===== src/rtl/ast_fifo_pkt.sv =====
// ============================================================================
// Module   : ast_fifo_pkt
// Purpose  : Avalon-ST FIFO with configurable depth, sink-side ready latency
//            (exact credit tracking), fill/almost-full status, stored-packet
//            counter and sticky overflow flag.
// Options  : define AST_FIFO_PKT_EN to store and return sop/eop/empty and
//            enable the packet counter; otherwise sideband is ignored.
// Revision : 1.0 - initial release
// ============================================================================
`default_nettype none

module ast_fifo_pkt #(
    parameter int DATABITS_PER_SYMBOL = 8,
    parameter int SYMBOLS_PER_BEAT    = 4,
    parameter int DEPTH               = 16,
    parameter int READY_LATENCY       = 0,
    parameter int ALMOST_FULL         = 12,
    parameter int EMPTY_W             = (SYMBOLS_PER_BEAT > 1) ? $clog2(SYMBOLS_PER_BEAT) : 1
) (
    input  logic                                            clk_i,
    input  logic                                            rst_i,
    input  logic [DATABITS_PER_SYMBOL*SYMBOLS_PER_BEAT-1:0] snk_data_i,
    input  logic                                            snk_valid_i,
    output logic                                            snk_ready_o,
    input  logic                                            snk_sop_i,
    input  logic                                            snk_eop_i,
    input  logic [EMPTY_W-1:0]                              snk_empty_i,
    output logic [DATABITS_PER_SYMBOL*SYMBOLS_PER_BEAT-1:0] src_data_o,
    output logic                                            src_valid_o,
    input  logic                                            src_ready_i,
    output logic                                            src_sop_o,
    output logic                                            src_eop_o,
    output logic [EMPTY_W-1:0]                              src_empty_o,
    output logic [$clog2(DEPTH):0]                          fill_level_o,
    output logic                                            almost_full_o,
    output logic [$clog2(DEPTH):0]                          pkt_cnt_o,
    output logic                                            overflow_o
);

    localparam int c_width = DATABITS_PER_SYMBOL * SYMBOLS_PER_BEAT;
    localparam int c_aw    = $clog2(DEPTH);
    localparam int c_cw    = c_aw + 1;
`ifdef AST_FIFO_PKT_EN
    localparam int c_entry_w = c_width + 2 + EMPTY_W;
`else
    localparam int c_entry_w = c_width;
`endif
    localparam logic [c_cw-1:0] c_ptr_one = c_cw'(1);

    logic [c_entry_w-1:0] r_mem [DEPTH];
    logic [c_cw-1:0]      r_wr_ptr;
    logic [c_cw-1:0]      r_rd_ptr;
    logic [c_cw-1:0]      r_fill;
    logic                 r_ready;
    logic                 r_afull;
    logic                 r_ovf;

    logic                 w_full;
    logic                 w_empty;
    logic                 w_write;
    logic                 w_read;
    logic                 w_overflow;
    logic                 w_ready_next;
    logic [c_cw-1:0]      w_fill_next;
    logic [c_cw-1:0]      w_pending_next;
    logic [c_cw:0]        w_credit;
    logic [c_entry_w-1:0] w_wr_entry;
    logic [c_entry_w-1:0] w_head;

    // Pointers carry one extra wrap bit so full and empty are distinguishable.
    assign w_empty     = (r_wr_ptr == r_rd_ptr);
    assign w_full      = (r_wr_ptr[c_aw-1:0] == r_rd_ptr[c_aw-1:0]) &&
                         (r_wr_ptr[c_aw] != r_rd_ptr[c_aw]);
    assign w_read      = !w_empty && src_ready_i;
    assign w_overflow  = snk_valid_i && w_full && !w_write;
    assign w_fill_next = r_fill + c_cw'(w_write) - c_cw'(w_read);

    // Grant another credit only if every beat already promised still fits.
    assign w_credit     = {1'b0, w_fill_next} + {1'b0, w_pending_next};
    assign w_ready_next = (w_credit < (c_cw + 1)'(DEPTH));

    generate
        if (READY_LATENCY == 0) begin : g_rl_zero
            assign w_write        = snk_valid_i && r_ready;
            assign w_pending_next = '0;
        end else begin : g_rl_credit
            logic [READY_LATENCY-1:0] r_hist;
            logic [READY_LATENCY-1:0] w_hist_next;

            // Beats arrive without re-checking ready; a pop frees a slot in the same cycle.
            assign w_write = snk_valid_i && (!w_full || w_read);

            // Count grants issued within the latency window that may still land.
            always_comb begin
                w_hist_next    = r_hist << 1;
                w_hist_next[0] = r_ready;
                w_pending_next = '0;
                for (int i = 0; i < READY_LATENCY; i++) begin
                    w_pending_next = w_pending_next + c_cw'(w_hist_next[i]);
                end
            end

            // History of ready values presented to the source.
            always_ff @(posedge clk_i) begin
                if (!rst_i) begin
                    r_hist <= '0;
                end else begin
                    r_hist <= w_hist_next;
                end
            end
        end
    endgenerate

    // Pointer, occupancy, credit and status registers.
    always_ff @(posedge clk_i) begin
        if (!rst_i) begin
            r_wr_ptr <= '0;
            r_rd_ptr <= '0;
            r_fill   <= '0;
            r_ready  <= 1'b0;
            r_afull  <= 1'b0;
            r_ovf    <= 1'b0;
        end else begin
            if (w_write) begin
                r_wr_ptr <= r_wr_ptr + c_ptr_one;
            end
            if (w_read) begin
                r_rd_ptr <= r_rd_ptr + c_ptr_one;
            end
            r_fill  <= w_fill_next;
            r_ready <= w_ready_next;
            r_afull <= (w_fill_next >= c_cw'(ALMOST_FULL));
            if (w_overflow) begin
                r_ovf <= 1'b1;
            end
        end
    end

    // Storage array; contents are don't-care after reset, so no reset here.
    always_ff @(posedge clk_i) begin
        if (w_write) begin
            r_mem[r_wr_ptr[c_aw-1:0]] <= w_wr_entry;
        end
    end

    assign w_head        = r_mem[r_rd_ptr[c_aw-1:0]];
    assign src_data_o    = w_head[c_width-1:0];
    assign src_valid_o   = !w_empty;
    assign snk_ready_o   = r_ready;
    assign fill_level_o  = r_fill;
    assign almost_full_o = r_afull;
    assign overflow_o    = r_ovf;

`ifdef AST_FIFO_PKT_EN
    logic [c_cw-1:0] r_pkt_cnt;

    assign w_wr_entry  = {snk_sop_i, snk_eop_i, snk_empty_i, snk_data_i};
    assign src_sop_o   = w_head[c_entry_w-1];
    assign src_eop_o   = w_head[c_entry_w-2];
    assign src_empty_o = w_head[c_width +: EMPTY_W];
    assign pkt_cnt_o   = r_pkt_cnt;

    // Complete packets stored: one per EOP beat written, minus EOP beats popped.
    always_ff @(posedge clk_i) begin
        if (!rst_i) begin
            r_pkt_cnt <= '0;
        end else begin
            r_pkt_cnt <= r_pkt_cnt + c_cw'(w_write && snk_eop_i) - c_cw'(w_read && src_eop_o);
        end
    end
`else
    logic w_unused_sideband;

    assign w_unused_sideband = &{1'b0, snk_sop_i, snk_eop_i, snk_empty_i};
    assign w_wr_entry        = snk_data_i;
    assign src_sop_o         = 1'b0;
    assign src_eop_o         = 1'b0;
    assign src_empty_o       = '0;
    assign pkt_cnt_o         = '0;
`endif

endmodule

`default_nettype wire


===== config.mk =====
export PLATFORM = asap7
export DESIGN_NAME = ast_fifo_pkt
export DESIGN_NICKNAME = d
export VERILOG_FILES = /design/src/rtl/ast_fifo_pkt.sv
export SDC_FILE = /design/constraint.sdc
export NUM_CORES = 1
export LEC_CHECK = 0
export BUFFER_PORTS_ARGS = -buffer_cell BUFx3_ASAP7_75t_R
export CORE_ASPECT_RATIO = 0.7
export CORE_MARGIN = 3
export CORE_UTILIZATION = 54
export CORNER = WC
export CTS_BUF_LIST = BUFx8_ASAP7_75t_R
export CTS_CLUSTER_SIZE = 24
export DETAILED_ROUTE_END_ITERATION = 7
export GPL_ROUTABILITY_DRIVEN = 1
export PLACE_DENSITY = 0.74
export SYNTH_ARGS = -nofsm -noshare
export SYNTH_HDL_FRONTEND = slang
export SYNTH_SLANG_ARGS = --single-unit

===== constraint.sdc =====
# times in ps, capacitances in fF
create_clock -name clk_i -period 710 [get_ports clk_i]
set_input_delay 35.5 -clock clk_i [delete_from_list [all_inputs] [get_ports clk_i]]
set_output_delay 35.5 -clock clk_i [all_outputs]
set_load 2 [all_outputs]

===== asap7_excerpts/config.mk =====
# Some lines of asap7/config.mk
# The design's config.mk overrides what is set with ?=.
export DONT_USE_CELLS          = *x1p*_ASAP7* *xp*_ASAP7*
export DONT_USE_CELLS          += SDF* ICG*
export IO_PLACER_H             ?= M4
export IO_PLACER_V             ?= M5
export PLACE_DENSITY ?= 0.60
export MIN_ROUTING_LAYER       ?= M2
export MIN_CLK_ROUTING_LAYER   ?= M4
export MAX_ROUTING_LAYER       ?= M7

===== asap7_excerpts/tech.lef =====
# Some lines of asap7/lef/asap7_tech_1x_201209.lef
LAYER M2
  TYPE ROUTING ;
  DIRECTION HORIZONTAL ;
  WIDTH 0.018 ;
  PITCH 0.045 0.036 ;
END M2
LAYER M3
  TYPE ROUTING ;
  DIRECTION VERTICAL ;
  PITCH 0.036 ;
  WIDTH 0.018 ;
END M3
LAYER M4
  TYPE ROUTING ;
  DIRECTION HORIZONTAL ;
  PITCH 0.048 ;
  WIDTH 0.024 ;
END M4
LAYER M5
  TYPE ROUTING ;
  DIRECTION VERTICAL ;
  PITCH 0.048 ;
  WIDTH 0.024 ;
END M5
LAYER M6
  TYPE ROUTING ;
  DIRECTION HORIZONTAL ;
  PITCH 0.064 ;
  WIDTH 0.032 ;
END M6
LAYER M7
  TYPE ROUTING ;
  DIRECTION VERTICAL ;
  PITCH 0.064 ;
  WIDTH 0.032 ;
  TYPE ROUTING ;
  DIRECTION VERTICAL ;
END M7
# Some lines of asap7/lef/asap7sc7p5t_28_R_1x_220121a.lef
SITE asap7sc7p5t
  CLASS CORE ;
  SIZE 0.054 BY 0.270 ;
END asap7sc7p5t

===== asap7_excerpts/setRC.tcl =====
# Some lines of asap7/setRC.tcl
# kohm/um and fF/um, for estimates until the routed wires are extracted.
set_layer_rc -layer M2 -resistance 4.62311E-02 -capacitance 1.84542E-01
set_layer_rc -layer M3 -resistance 3.63251E-02 -capacitance 1.53955E-01
set_layer_rc -layer M4 -resistance 2.03083E-02 -capacitance 1.89434E-01
set_layer_rc -layer M5 -resistance 1.93005E-02 -capacitance 1.71593E-01
set_layer_rc -layer M6 -resistance 1.18619E-02 -capacitance 1.76146E-01
set_layer_rc -layer M7 -resistance 1.25311E-02 -capacitance 1.47030E-01
set_wire_rc -signal -resistance 3.23151E-02 -capacitance 1.73323E-01
set_wire_rc -clock -resistance 5.13971E-02 -capacitance 1.44549E-01

===== asap7_excerpts/cells.lib =====
/* Parts of the Liberty data used for synthesis and timing (excerpt, values as in the source). It
   holds, for a selection of cell families, the type with the most instances after synthesis of the
   first run. It also covers part of the worst setup path after layout of the first run. Delay
   tables are given for some arcs of that path. Further tables are examples, with their first few
   index points only. All files have the units and conditions of the first. Everything else is left
   out. */
/* asap7/lib/NLDM/asap7sc7p5t_AO_RVT_SS_nldm_211120.lib.gz */
library (asap7sc7p5t_AO_RVT_SS_nldm_211120) {
  delay_model : table_lookup;
  capacitive_load_unit (1,ff);
  leakage_power_unit : "1pW";
  time_unit : "1ps";
  voltage_unit : "1V";
  nom_temperature : 100;
  nom_voltage : 0.63;
  operating_conditions (PVT_0P63V_100C) {
    process : 1;
    temperature : 100;
    voltage : 0.63;
  }
  cell (AO21x1_ASAP7_75t_R) {
    area : 0.08748;
    leakage_power () {
      value : 1595.57;
    }
    pin (Y) {
      direction : output;
      function : "(A1 * A2) + (B)";
      max_capacitance : 46.08;
    }
    pin (A1) {
      direction : input;
      capacitance : 0.514506;
      rise_capacitance : 0.514506;
      fall_capacitance : 0.50706;
    }
    pin (A2) {
      direction : input;
      capacitance : 0.528252;
      rise_capacitance : 0.528014;
      fall_capacitance : 0.528252;
    }
    pin (B) {
      direction : input;
      capacitance : 0.529141;
      rise_capacitance : 0.525341;
      fall_capacitance : 0.529141;
    }
  }
}
/* asap7/lib/NLDM/asap7sc7p5t_INVBUF_RVT_SS_nldm_220122.lib.gz */
library (asap7sc7p5t_INVBUF_RVT_SS_nldm_211120) {
  lu_table_template (delay_template_7x7_x1) {
    variable_1 : input_net_transition;
    variable_2 : total_output_net_capacitance;
  }
  cell (BUFx3_ASAP7_75t_R) {
    area : 0.08748;
    pin (Y) {
      direction : output;
      function : "A";
      max_capacitance : 92.16;
      timing () {
        related_pin : "A";
        timing_sense : positive_unate;
        timing_type : combinational;
        cell_fall (delay_template_7x7_x1) {
          index_1 ("5, 10, 20, 40, 80, 160, 320");
          index_2 ("1.44, 2.88, 5.76, 11.52, 23.04, 46.08, 92.16");
          values ( \
            "24.8193, 28.1881, 33.8516, 43.8214, 62.7618, 100.097, 174.548", \
            "26.432, 29.8185, 35.4588, 45.4512, 64.3912, 101.754, 176.216", \
            "30.0864, 33.4763, 39.1304, 49.1311, 68.0859, 105.434, 179.877", \
            "37.0392, 40.4033, 46.0787, 56.0753, 74.8951, 112.239, 186.67", \
            "47.6339, 51.3206, 57.2445, 67.4644, 86.3942, 123.388, 197.774", \
            "61.529, 65.5229, 72.0153, 82.5057, 101.724, 138.992, 212.794", \
            "79.2514, 83.8899, 91.0093, 102.165, 121.673, 158.937, 233.361" \
          );
        }
      }
    }
    pin (A) {
      direction : input;
      capacitance : 0.587707;
      rise_capacitance : 0.587656;
      fall_capacitance : 0.587707;
    }
  }
  cell (INVx1_ASAP7_75t_R) {
    area : 0.04374;
    leakage_power () {
      value : 707.158;
    }
    pin (Y) {
      direction : output;
      function : "!A";
      max_capacitance : 46.08;
    }
    pin (A) {
      direction : input;
      capacitance : 0.578766;
      rise_capacitance : 0.578766;
      fall_capacitance : 0.578112;
    }
  }
}
/* asap7/lib/NLDM/asap7sc7p5t_OA_RVT_SS_nldm_211120.lib.gz */
library (asap7sc7p5t_OA_RVT_SS_nldm_211120) {
  lu_table_template (delay_template_7x7_x1) {
    variable_1 : input_net_transition;
    variable_2 : total_output_net_capacitance;
  }
  cell (OA211x2_ASAP7_75t_R) {
    area : 0.11664;
    pin (Y) {
      direction : output;
      function : "(A1 * B * C) + (A2 * B * C)";
      max_capacitance : 92.16;
      timing () {
        related_pin : "A2";
        timing_sense : positive_unate;
        timing_type : combinational;
        cell_fall (delay_template_7x7_x1) {
          index_1 ("5, 10, 20, 40, 80, 160, 320");
          index_2 ("1.44, 2.88, 5.76, 11.52, 23.04, 46.08, 92.16");
          values ( \
            "48.666, 54.7872, 64.5092, 80.645, 109.886, 166.202, 278.06", \
            "50.0065, 56.1222, 65.7965, 82.0525, 111.264, 167.607, 279.45", \
            "52.4528, 58.554, 68.2722, 84.5117, 113.744, 170.089, 281.951", \
            "58.2497, 64.3504, 74.0541, 90.2688, 119.549, 175.933, 287.756", \
            "70.5449, 76.6304, 86.3603, 102.518, 131.786, 188.052, 299.871", \
            "88.66, 95.2225, 105.325, 122.179, 151.641, 207.836, 319.654", \
            "113.472, 120.685, 131.54, 148.657, 179.026, 235.326, 346.927" \
          );
        }
      }
    }
    pin (A1) {
      direction : input;
      capacitance : 0.452518;
      rise_capacitance : 0.450054;
      fall_capacitance : 0.452518;
    }
    pin (A2) {
      direction : input;
      capacitance : 0.481403;
      rise_capacitance : 0.481403;
      fall_capacitance : 0.480953;
    }
    pin (B) {
      direction : input;
      capacitance : 0.364942;
      rise_capacitance : 0.364942;
      fall_capacitance : 0.359935;
    }
    pin (C) {
      direction : input;
      capacitance : 0.375156;
      rise_capacitance : 0.375156;
      fall_capacitance : 0.368269;
    }
  }
}
/* asap7/lib/NLDM/asap7sc7p5t_SEQ_RVT_SS_nldm_220123.lib */
library (asap7sc7p5t_SEQ_RVT_SS_nldm_220123) {
  power_lut_template (passive_power_template_7x1) {
    variable_1 : input_transition_time;
  }
  cell (DFFHQNx1_ASAP7_75t_R) {
    area : 0.2916;
    leakage_power () {
      value : 3148.24;
    }
    pin (QN) {
      direction : output;
      function : "IQN";
      max_capacitance : 46.08;
    }
    pin (CLK) {
      direction : input;
      capacitance : 0.446638;
      rise_capacitance : 0.446567;
      fall_capacitance : 0.446638;
      internal_power () {
        when : "(!D * !QN)";
        fall_power (passive_power_template_7x1) {
          index_1 ("5, 10");
          values ( \
            "0.451302, 0.449199" \
          );
        }
      }
    }
    pin (D) {
      direction : input;
      capacitance : 0.524726;
      rise_capacitance : 0.524726;
      fall_capacitance : 0.518657;
    }
    ff (IQN,IQNN) {
      clocked_on : "CLK";
      next_state : "!D";
    }
  }
}
/* asap7/lib/NLDM/asap7sc7p5t_SIMPLE_RVT_SS_nldm_211120.lib.gz */
library (asap7sc7p5t_SIMPLE_RVT_SS_nldm_211120) {
  cell (NAND2x1_ASAP7_75t_R) {
    area : 0.08748;
    leakage_power () {
      value : 1019.9;
    }
    pin (Y) {
      direction : output;
      function : "(!A) + (!B)";
      max_capacitance : 46.08;
    }
    pin (A) {
      direction : input;
      capacitance : 0.924899;
      rise_capacitance : 0.924899;
      fall_capacitance : 0.89242;
    }
    pin (B) {
      direction : input;
      capacitance : 0.924444;
      rise_capacitance : 0.924352;
      fall_capacitance : 0.924444;
    }
  }
  cell (NOR2x1_ASAP7_75t_R) {
    area : 0.08748;
    leakage_power () {
      value : 1352.53;
    }
    pin (Y) {
      direction : output;
      function : "(!A * !B)";
      max_capacitance : 46.08;
    }
    pin (A) {
      direction : input;
      capacitance : 0.940205;
      rise_capacitance : 0.913092;
      fall_capacitance : 0.940205;
    }
    pin (B) {
      direction : input;
      capacitance : 0.955654;
      rise_capacitance : 0.955654;
      fall_capacitance : 0.953931;
    }
  }
}

* After elaboration in Yosys (flattened, before gate mapping) *
Memories as Yosys holds them, arrays and structs flattened. A register that Yosys moved wholly into a read port is not among the register bits.
Cells that the tools add are included.

storage, ports and cells
  register bits after elaboration = 18
  bits in writable memories = 512
  bits of input ports = 40
  output and inout port bits = 50
  logic and storage cells = 27
  memories = 1

memories
  name   words  width  read ports  clocked after Yosys merged registers in  write ports  RTL line  source
  r_mem  16     32     1           1                                        1            50        logic [c_entry_w-1:0] r_mem [DEPTH];

operators by class
  $add $sub $neg = 4
  $lt $le $gt $ge = 2
  eq/ne operators = 3
  multiplexer cells = 4
  reduce and logical (&&, ||, !) cells = 7

operator list
  operator                                             count
  adder 5 x 1 -> 5 bit, second input constant          2
  two-way mux 4 bit                                    2
  adder 5 x 1 -> 5 bit                                 1
  == test 5 bit                                        1
  >= comparator 5 x 4 -> 1 bit, second input constant  1
  logical AND 1 bit                                    5
  < comparator 5 bit, second input constant            1
  subtractor 5 x 1 -> 5 bit                            1
  == test 4 bit                                        1
  zero test 1 bit                                      2
  two-way mux 1 bit                                    2
  != test 1 bit                                        1

* Longest topological paths before layout *
Gate-level depths: netlist of the first run.

  word-level depth = 5
  gate-level depth with buffers = 13
  gate-level depth less buffers = 12

* Worst setup path after synthesis of the first run *
OpenSTA, ideal clock, no wires.

  path type = register -> register
  from = register r_wr_ptr[3]
  to = register r_afull, in the netlist almost_full_o
  setup time = 9.2 ps
  data arrival time = 603.8 ps
  data required time = 700.8 ps
  path slack = 97.1 ps
  stages on the path, launching flop included = 13
  buffers on the path = 1
  clock period less this slack = 612.9 ps
  path through = DFFHQNx1 XNOR2x2 AND5x2 OR3x1 BUFx3 AND2x2 NOR2x1 FAx1 AND4x1 AO21x1 XNOR2x2 AND2x2 AO21x1

between the ends
  cells in the longest elaborated chain, start to end = 5

ends and longest elaborated chain
  what                          RTL line  source
  start, declared               51        logic [c_cw-1:0] r_wr_ptr;
  start signal, assigned        125       r_wr_ptr <= r_wr_ptr + c_ptr_one;
  == test 5 bit                 71        assign w_empty = (r_wr_ptr == r_rd_ptr);
  zero test 1 bit               74        assign w_read = !w_empty && src_ready_i;
  logical AND 1 bit             74
  subtractor 5 x 1 -> 5 bit     76        assign w_fill_next = r_fill + c_cw'(w_write) - c_cw'(w_read);
  >= comparator 5 x 4 -> 1 bit  132       r_afull <= (w_fill_next >= c_cw'(ALMOST_FULL));
  end signal, assigned          132
  end, declared                 55        logic r_afull;

Every way passes these cells.
A chain may end at the register's enable or synchronous reset.

* The excerpt's cells in the synthesized netlist of the first run *
instances and area
  cell              count  area (um^2)
  AO21x1            577    50.476
  DFFHQNx1          534    155.714
  NOR2x1            449    39.279
  NAND2x1           267    23.357
  INVx1             240    10.498
  OA211x2           224    26.127
  BUFx3             60     5.249
  other types (30)  544    51.292
  total             2895   361.992

* Worst setup path after layout of the first run, arc by arc *
Loads are pin plus wire capacitance. Wire resistance can move a delay away from a plain table lookup.

launch
  path type = register -> output
  clock arrival at the launching flip-flop = 131.4 ps

arc by arc
  cell      pins     edge in and out  input wire delay (ps)  slew at the input (ps)  fanout  load capacitance (fF)  cell delay (ps)  arrival at the output (ps)
  DFFHQNx3  CLK->QN  rise->fall       0.0                    22.9                    9       11.47                  145.0            276.3
  BUFx12f   A->Y     fall->fall       4.0                    87.5                    95      77.76                  57.8             338.2
  OA211x2   A2->Y    fall->fall       68.1                   221.0                   1       0.77                   95.0             501.3
  OR3x1     C->Y     fall->fall       0.1                    26.2                    1       0.72                   47.4             548.8
  AND3x1    B->Y     fall->fall       0.1                    21.8                    1       1.69                   32.4             581.2
  AO21x1    B->Y     fall->fall       0.3                    26.9                    1       1.86                   43.3             624.8
  BUFx3     A->Y     fall->fall       0.5                    29.7                    1       2.56                   35.9             661.2

at the end point
  data arrival time = 661.7 ps
  data required time = 674.5 ps
  path slack = 12.8 ps

==> results.yml, run 1 <==
final_layout:
  final_cells: 3161
  area_growth_pct: 4.77
  fillCellCount: 3246
  nets: 2955
  diodes: 0
  drive_gt1_frac: 0.237
yosys:
  synth_top_cells_by_area: "DFFHQNx1 (43%), AO21x1 (14%), NOR2x1 (11%)"
  yosysTopAreaCellShare: 0.430
  syn_area_sq_um: 362
  netlist_instances: 2895
  avgSynthCellArea_sq_um: 0.125
  synth.largest_area_cell: "DFFHQNx1"
  yosys.cell_types.count: 37
  synth-seq-cells: 534
  async_flop_share: 0
  synth_ff_type: "DFFHQNx1"
  ys_warn_count: 1
  ys_seq_area_frac: 0.430
clocking:
  clkLatencyLatePin_ps: 131
  htree_levels: 2
  cts.path.max_buffers: 3
  clockRootBuffer: "BUFx8"
  clk_pin_slew_ps: 23
  clock-sinks: 534
  cts_tree: "done"
  cts_buffers: 60
  cts_setup_buffers: 0
timing:
  final_max_slew_viol_count: 0
  finalSetupTns_ps: 0
  setup_slack_ps: 12.8
  setup_viol: 0
  period_share: 0.982
  clock_skew_ps: 10.5
  tightestPinTransition_ps: 265
  fmax_ghz: 1.43
  slew_headroom: 0.172
  period_needed_ps: 697
  hold_viol_final: 0
  rsz0062_at_grt: "true"
  fin_hold_ws_ps: 11.0
power:
  irDropWorstVdd_uv: 2190
  powerDensity_nw_per_um2: 5460
  p_leak_uw: 4.77
setup_path:
  worstPathMaxFanout: 95
  path_class: "reg -> out"
  startpoint_type: "flop"
  critPathCaptureType: "primary output"
  arrival_ps: 662
  required_ps: 675
  worstReg2RegStart: "r_wr_ptr[2]"
  r2r_setup_slack_ps: 74
global_routing:
  grt_max_degree: 96
  grt_pass1_vias: 21900
  track_usage: 0.0887
  grt_overflow: 0
  grt_pass1_wl_microns: 11900
drt:
  via_per_inst: 7.82
  routed_wl_microns: 7810
  ant_nets: 0
  wl_per_cell_microns: 2.47
  drt_iter0_markers: 593
  wl_m2_microns: 3090
  dr_wl_m4_microns: 1060
  wl_m3_microns: 3470
  dr_total_vias: 24700
  drtPass1Iterations: 4
  drc: 0
floorplanning:
  fp-row-count: 79
  die_h_microns: 27.7
  core_sq_um: 659
  initial_core_util: 0.549
  pin_count: 90
  dieArea_sq_um: 1020
  die_w_microns: 36.9
place:
  numPlacedInstances: 2973
  dp_hpwl_microns: 4640
  post-place-ws_ps: 80.8
  io_buffer_count: 76
  routabilityCongestion: 0.550
hold_path:
  hold_class: "in -> reg"
  hold_start: "src_ready_i"
run:
  maxCapViolCount: 0
status:
  status: "finished clean"
flip-flops by register name, indices dropped and copies added (netlist names), named ones only:
register / count
overflow_o: 1
r_rd_ptr: 5
snk_ready_o: 1
r_wr_ptr: 5
almost_full_o: 1
fill_level_o: 5
r_mem: 512
cells in the final DEF (no fill, tap or decap), drive strengths merged:
cell,netlist,routed
NOR2,451,451
AO32,1,1
DFFHQN,534,534
AND5,2,2
AO21,577,577
OAI21,34,34
NAND2,267,267
OR5,2,2
OR4,2,2
AND4,7,7
TIELO,1,9
INV,244,281
XOR2,4,4
AND2,19,19
AOI211,1,1
FA,1,1
XNOR2,11,11
AND3,49,49
OA21,97,97
OA211,224,224
BUF,265,288
OR3,68,68
OAI22,1,1
AO31,1,1
OR2,32,32
what timing repair did:
action,CTS,global route
endpoints found under the hold margin,534,0
hold buffers,77,0
gates resized for setup,1,8
setup endpoints to repair,4,11
synthesized netlist by cell type, types with 2 or more instances:
master    instances
OA21x2           97
DFFHQNx1        534
XNOR2x2          11
AO21x1          577
OR2x2            32
AND2x2           19
BUFx12f           2
BUFx2           170
BUFx5             3
BUFx4f           16
BUFx6f           14
AND3x1           49
OR3x1            68
OA211x2         224
OR4x1             2
NOR2x2            2
NAND2x1         267
BUFx3            60
NOR2x1          449
AND4x2            4
AND4x1            3
OAI21x1          34
XOR2x2            4
INVx1           240
INVx2             2
where the power goes:
part / total [uW] / internal [uW] / switching, uW / leakage [uW]
logic: 627 / 345 / 279 / 2.77
clock network: 525 / 282 / 242 / 0.261
registers: 919 / 857 / 61.0 / 1.75
worst paths after layout:
check,endpoint,cells after the start
setup / recovery,src_data_o[14],6
hold / removal,fill_level_o[0],5
setup reg to reg,almost_full_o,11
hold reg to reg,r_mem[2][19],2
through the flow:
step,utilization,total power [uW],cell area [sq um]
floorplan,-,1460,362
global placement,0.544,1550,359
detailed placement,0.544,1560,359
CTS,0.575,2080,379
global route,0.576,2130,379
finish,0.576,2070,379
logic make-up after synthesis:
logic type                 after synthesis  synth area share
xor gates and xnor gates                15           0.00665
and+or+nand+nor                        899             0.219
other                                    1          0.000121
buffers and inverters                  509            0.0918
AOI/OAI and AO/OA                      936             0.252
DFF                                    534             0.430
adders and majority gates                1          0.000564
per-layer routing:
metal | vias to the layer above | GRT usage | share of wire
M1 | 9561 | - | -
M2 | 13400 | 0.226 | 0.40
M3 | 1594 | 0.166 | 0.44
M4 | 174 | 0.0252 | 0.14
M5 | 0 | 0.0151 | 0.023
M6 | 0 | 0 | 0
M7 | - | 0 | 0
cell type report:
class | instances | area [sq um] | area share
multi-input cells | 1851 | 173 | 0.456
well taps | 198 | 5.77 | 0.0152
tie cells | 9 | 0.394 | 0.00104
repair buffers | 214 | 18.7 | 0.0492
flip-flops and latches | 534 | 156 | 0.411
clock inverters | 37 | 1.76 | 0.00465
clock buffers | 74 | 12.9 | 0.0341
inverters | 244 | 10.9 | 0.0288
worst max-delay path: stages (launching register included):
cell and delay (ps):
DFFHQNx3 145, BUFx12f 58, OA211x2 95, OR3x1 47, AND3x1 32, AO21x1 43, BUFx3 36
Note: power is estimated with default switching activity, not from simulation.
==> run 2, diff against run 1 <==
- CORE_ASPECT_RATIO: 0.7 -> 0.8
==> run 2 against run 1 <==
- the flow now finishes with violations (negative setup slack)
- routed wire length is 0.27% higher
- die area decreased by 0.29%
- register-to-register slack got worse by 2 ps
- clock power rose by 4.0%
- sequential cell count stayed put
- critical path type unchanged
- critical endpoint is now src_data_o[19]
- largest cell class unchanged
==> results.yml, run 2 (synthesized netlist as in run 1, its figures left out) <==
global_routing:
  grt_pass1_vias: 22100
  grt_overflow: 0
  grt_max_degree: 98
  track_usage: 0.0890
  grt_pass1_wl_microns: 11900
timing:
  setup_slack_ps: -3.44
  tightestPinTransition_ps: 262
  hold_viol_final: 0
  final_max_slew_viol_count: 0
  period_needed_ps: 713
  clock_skew_ps: 8.60
  fmax_ghz: 1.40
  slew_headroom: 0.182
  period_share: 1.00
  setup_viol: 1
  rsz0062_at_grt: "true"
final_layout:
  layout_common_cells: "AO21x1 (577), DFFHQNx1 (530), NOR2x1 (449), NAND2x1 (267), INVx1 (257)"
  nets: 2949
  largest_reg_flops: 512
  drive_gt1_frac: 0.238
  area_growth_pct: 4.95
  fillCellCount: 3284
  diodes: 0
  final_common_cell: "AO21x1"
clocking:
  cts.path.max_buffers: 3
  htree_levels: 2
  cts_buffers: 61
  cts_tree: "done"
  clk_pin_slew_ps: 23
  clock-sinks: 534
  clkLatencyLatePin_ps: 131
  clockRootBuffer: "BUFx8"
status:
  status: "complete, but fails checks"
  violations: "negative setup slack"
hold_path:
  hold_class: "in -> reg"
  min_path_cells: 5
  hold_start: "src_ready_i"
place:
  dp_hpwl_microns: 4460
  post-place-ws_ps: 82.2
  io_buffer_count: 76
  routabilityCongestion: 0.545
power:
  p_clk_frac: 0.261
  swShare: 0.279
  finalPower_uw: 2090
  powerDensity_nw_per_um2: 5510
  p_seq_frac: 0.439
  switching_power_uw: 583
  p_int_uw: 1500
  irDropWorstVdd_uv: 1940
  p_leak_uw: 4.78
  p_comb_frac: 0.300
drt:
  maxUsedRoutingLayer: "M5"
  routed_wl_microns: 7830
  wl_m2_microns: 3110
  ant_nets: 0
  drt_iter0_markers: 571
  via_per_inst: 7.84
  wl_per_cell_microns: 2.47
  drtPass1Iterations: 4
  dr_total_vias: 24800
  drc: 0
  wl_m3_microns: 3550
  dr_wl_m4_microns: 1020
setup_path:
  worstPathMaxFanout: 64
  worstReg2RegStart: "r_rd_ptr[0]"
  arrival_ps: 678
  path_class: "reg -> out"
  worst_r2r_path_depth: 11
  startpoint_type: "flop"
  critPathCaptureType: "primary output"
  required_ps: 675
floorplanning:
  dieArea_sq_um: 1020
  die_h_microns: 29.2
  initial_core_util: 0.552
  pin_count: 90
  die_w_microns: 34.9
  core_sq_um: 655
  fp-row-count: 84
run:
  maxCapViolCount: 0
[run 2: cell types whose count changed in the layout (fill, tap and decap cells not counted), sizes merged]
cell	change
BUF	-2
INV	-6
[run 2: worst paths after layout]
path | to | slack [ps]
setup reg to reg | almost_full_o | 72
setup / recovery | src_data_o[19] | -3
hold reg to reg | r_mem[2][10] | 98
hold / removal | fill_level_o[0] | 9
[run 2: per-stage QoR]
step                 util  hold slack [ps]  area (sq um)  cells  TNS, ps
finish              0.580             8.89           380   3166    -3.44
global route        0.580             3.68           380   3166    -9.90
CTS                 0.579            0.345           379   3163        0
detailed placement  0.547             87.4           358   2975        0
global placement    0.547             87.1           358   2975        0
floorplan               -             48.2           362   2903        0
[run 2: layer usage]
layer,GRT usage,up-vias
M7,0,-
M6,0,0
M5,0.0142,0
M4,0.0233,175
M3,0.171,1529
M2,0.223,13600
M1,-,9547
[run 2: power groups by stage]
stage / logic [uW] / clock network, uW / registers [uW]
after global placement: 613 / 0 / 940
after detailed placement: 619 / 0 / 943
after floorplan: 523 / 0 / 934
final: 628 / 546 / 919
after CTS: 628 / 548 / 919
after global routing: 660 / 573 / 924
[run 2: layout make-up]
| class | count | area, sq um | area share |
|---|---|---|---|
| inverter | 244 | 10.9 | 0.0287 |
| sequential | 534 | 156 | 0.410 |
| clock buffer | 79 | 13.8 | 0.0364 |
| timing repair buffer | 207 | 18.2 | 0.0478 |
| multi-input combinational | 1851 | 173 | 0.455 |
| tap | 211 | 6.15 | 0.0162 |
| clock inverter | 31 | 1.62 | 0.00426 |
| tie | 9 | 0.394 | 0.00104 |
[run 2: what timing repair did]
item | CTS | global route
hold endpoints to repair | 534 | 0
endpoints found under the setup margin | 0 | 21
resized for setup | 0 | 6
hold buffers | 78 | 0
setup buffers | 0 | 3
[run 2: worst max-delay path: stages, from the launching register on]
cell and delay (ps):
DFFHQNx3 144, BUFx5 85, OA211x2 118, OR3x1 47, AND3x1 26, AO21x1 34, BUFx3 32
==> run 3, diff against run 2 <==
- PLACE_DENSITY: 0.74 -> 0.71
==> run 3 against run 2 <==
- the run now ends clean
- global-route usage shrank 0.050 points
- routed wire length down 1.1%
- cell count hardly changed
- clock skew grew 1.3 ps
- non-clock buffer count increased by 2
- fmax increased by 0.84%
- first-iteration DRC count down 9.6%
- sequential cell count is the same
- largest cell class unchanged
- largest power group unchanged
- highest routed layer is now M6
==> results.yml, run 3 (synthesized netlist as in run 1, its figures left out) <==
hold_path:
  hold_start: "src_ready_i"
  min_to: "fill_level_o[0]"
  hold_class: "in -> reg"
  min_path_cells: 5
power:
  powerDensity_nw_per_um2: 5460
  swShare: 0.278
  irDropWorstVdd_uv: 1770
  p_comb_frac: 0.303
  switching_power_uw: 573
  p_int_uw: 1490
  p_seq_frac: 0.444
  p_leak_uw: 4.74
  p_clk_frac: 0.253
  finalPower_uw: 2070
global_routing:
  grt_pass1_vias: 21800
  track_usage: 0.0885
  grt_overflow: 0
  grt_max_degree: 98
  grt_pass1_wl_microns: 11800
setup_path:
  worstPathMaxFanout: 97
  worstReg2RegStart: "r_rd_ptr[0]"
  r2r_setup_slack_ps: 75
  cp_slowest_cell: "DFFHQNx3"
  path_class: "reg -> out"
  worst_r2r_path_depth: 11
  arrival_ps: 672
  startpoint_type: "flop"
  slowest_delay_ps: 129
  worstPathCellList: "BUFx6f > OA211x2 > OR3x1 > AND3x1 > AO21x1 > BUFx3"
  critPathCaptureType: "primary output"
  required_ps: 675
  reg2reg_to: "almost_full_o"
final_layout:
  drive_gt1_frac: 0.235
  area_growth_pct: 4.60
  diodes: 0
  final_common_cell: "AO21x1"
  finish.utilization: 0.578
  largest_reg_flops: 512
  nets: 2951
  layout_common_cells: "AO21x1 (577), DFFHQNx1 (530), NOR2x1 (449), NAND2x1 (267), INVx1 (266)"
drt:
  routed_wl_microns: 7740
  drc: 0
  ant_nets: 0
  drt_iter0_markers: 516
  dr_total_vias: 24400
  wl_per_cell_microns: 2.45
  wl_m2_microns: 3180
  via_per_inst: 7.72
  dr_wl_m4_microns: 859
  wl_m3_microns: 3530
  drtPass1Iterations: 4
place:
  dp_hpwl_microns: 4490
  io_buffer_count: 76
  routabilityCongestion: 0.547
clocking:
  clockRootBuffer: "BUFx8"
  clk_pin_slew_ps: 22
  clock-sinks: 534
  cts_buffers: 61
  cts_tree: "done"
  htree_levels: 2
  clkLatencyLatePin_ps: 131
  cts.path.max_buffers: 3
floorplanning:
  pin_count: 90
  die_h_microns: 29.2
  dieArea_sq_um: 1020
  core_sq_um: 655
  initial_core_util: 0.552
  fp-row-count: 84
  die_w_microns: 34.9
timing:
  finalSetupTns_ps: 0
  slew_headroom: 0.129
  tightestPinTransition_ps: 279
  rsz0062_at_grt: "false"
  period_share: 0.997
  fmax_ghz: 1.41
  period_needed_ps: 708
  clock_skew_ps: 9.87
  hold_viol_final: 0
  setup_viol: 0
  final_max_slew_viol_count: 0
status:
  status: "finished clean"
run:
  maxCapViolCount: 0
-- run 3: changes by cell type in the layout (fill, tap and decap cells not counted), sizes merged --
cell  change
BUF       -2
-- run 3: power by group through the flow --
stage | clock, uW | sequential [uW] | combinational (uW)
after floorplan | 0 | 934 | 523
after global placement | 0 | 940 | 617
after detailed placement | 0 | 941 | 621
after CTS | 525 | 918 | 630
after global routing | 551 | 923 | 660
final | 522 | 918 | 626
-- run 3: worst max-delay path: cells and delay by family (launching register included) --
family | cells | cell delay [ps]
buffers and inverters | 2 | 109
AO/OA/AOI/OAI | 2 | 161
flip-flops | 1 | 129
AND/OR/NAND/NOR | 2 | 76
-- run 3: worst max path at each step --
stage | endpoint | cells after the start | start | slack, ps
2_1_floorplan | almost_full_o | 12 | r_wr_ptr[3] | 97
3_3_place_gp | almost_full_o | 11 | r_rd_ptr[0] | 86
5_1_grt | src_data_o[13] | 6 | flop | 0.7
6_report | src_data_o[13] | 6 | flop | 2
3_5_place_dp | almost_full_o | 11 | r_rd_ptr[0] | 84
4_1_cts | src_data_o[31] | 7 | flop | 13
-- run 3: metal layers --
layer  vias to the layer above  part of all wire  GRT usage
M7                           -                 0          0
M6                           0           0.00039          0
M5                           2             0.022     0.0151
M4                         184              0.11     0.0221
M3                        1406              0.46      0.171
M2                       13300              0.41      0.221
M1                        9547                 -          -
-- run 3: stage by stage --
stage                     worst slack, ps  std cells  instance area, sq um  hold WS, ps
after floorplan                      97.1       2903                   362         48.2
after global placement               86.0       2981                   358         87.4
after detailed placement             83.9       2981                   358         88.7
after CTS                            12.9       3164                   379         2.06
after global routing                0.694       3164                   379         2.61
final                                2.47       3164                   379         10.9
-- run 3: final cells by class --
cell class | instances | area, sq um
Clock buffer | 75 | 13.1
Clock inverter | 31 | 1.40
Fill cell | 3316 | 277
Inverter | 244 | 10.9
Multi-Input combinational cell | 1851 | 173
Sequential cell | 534 | 156
Tap cell | 211 | 6.15
Tie cell | 9 | 0.394
Timing Repair Buffer | 209 | 17.8
-- run 3: timing repair --
item                       in CTS  in global routing
resized for setup               0                  1
setup buffers                   0                  0
hold endpoints to repair      534                  0
hold buffers                   77                  0
setup endpoints to repair       0                  3
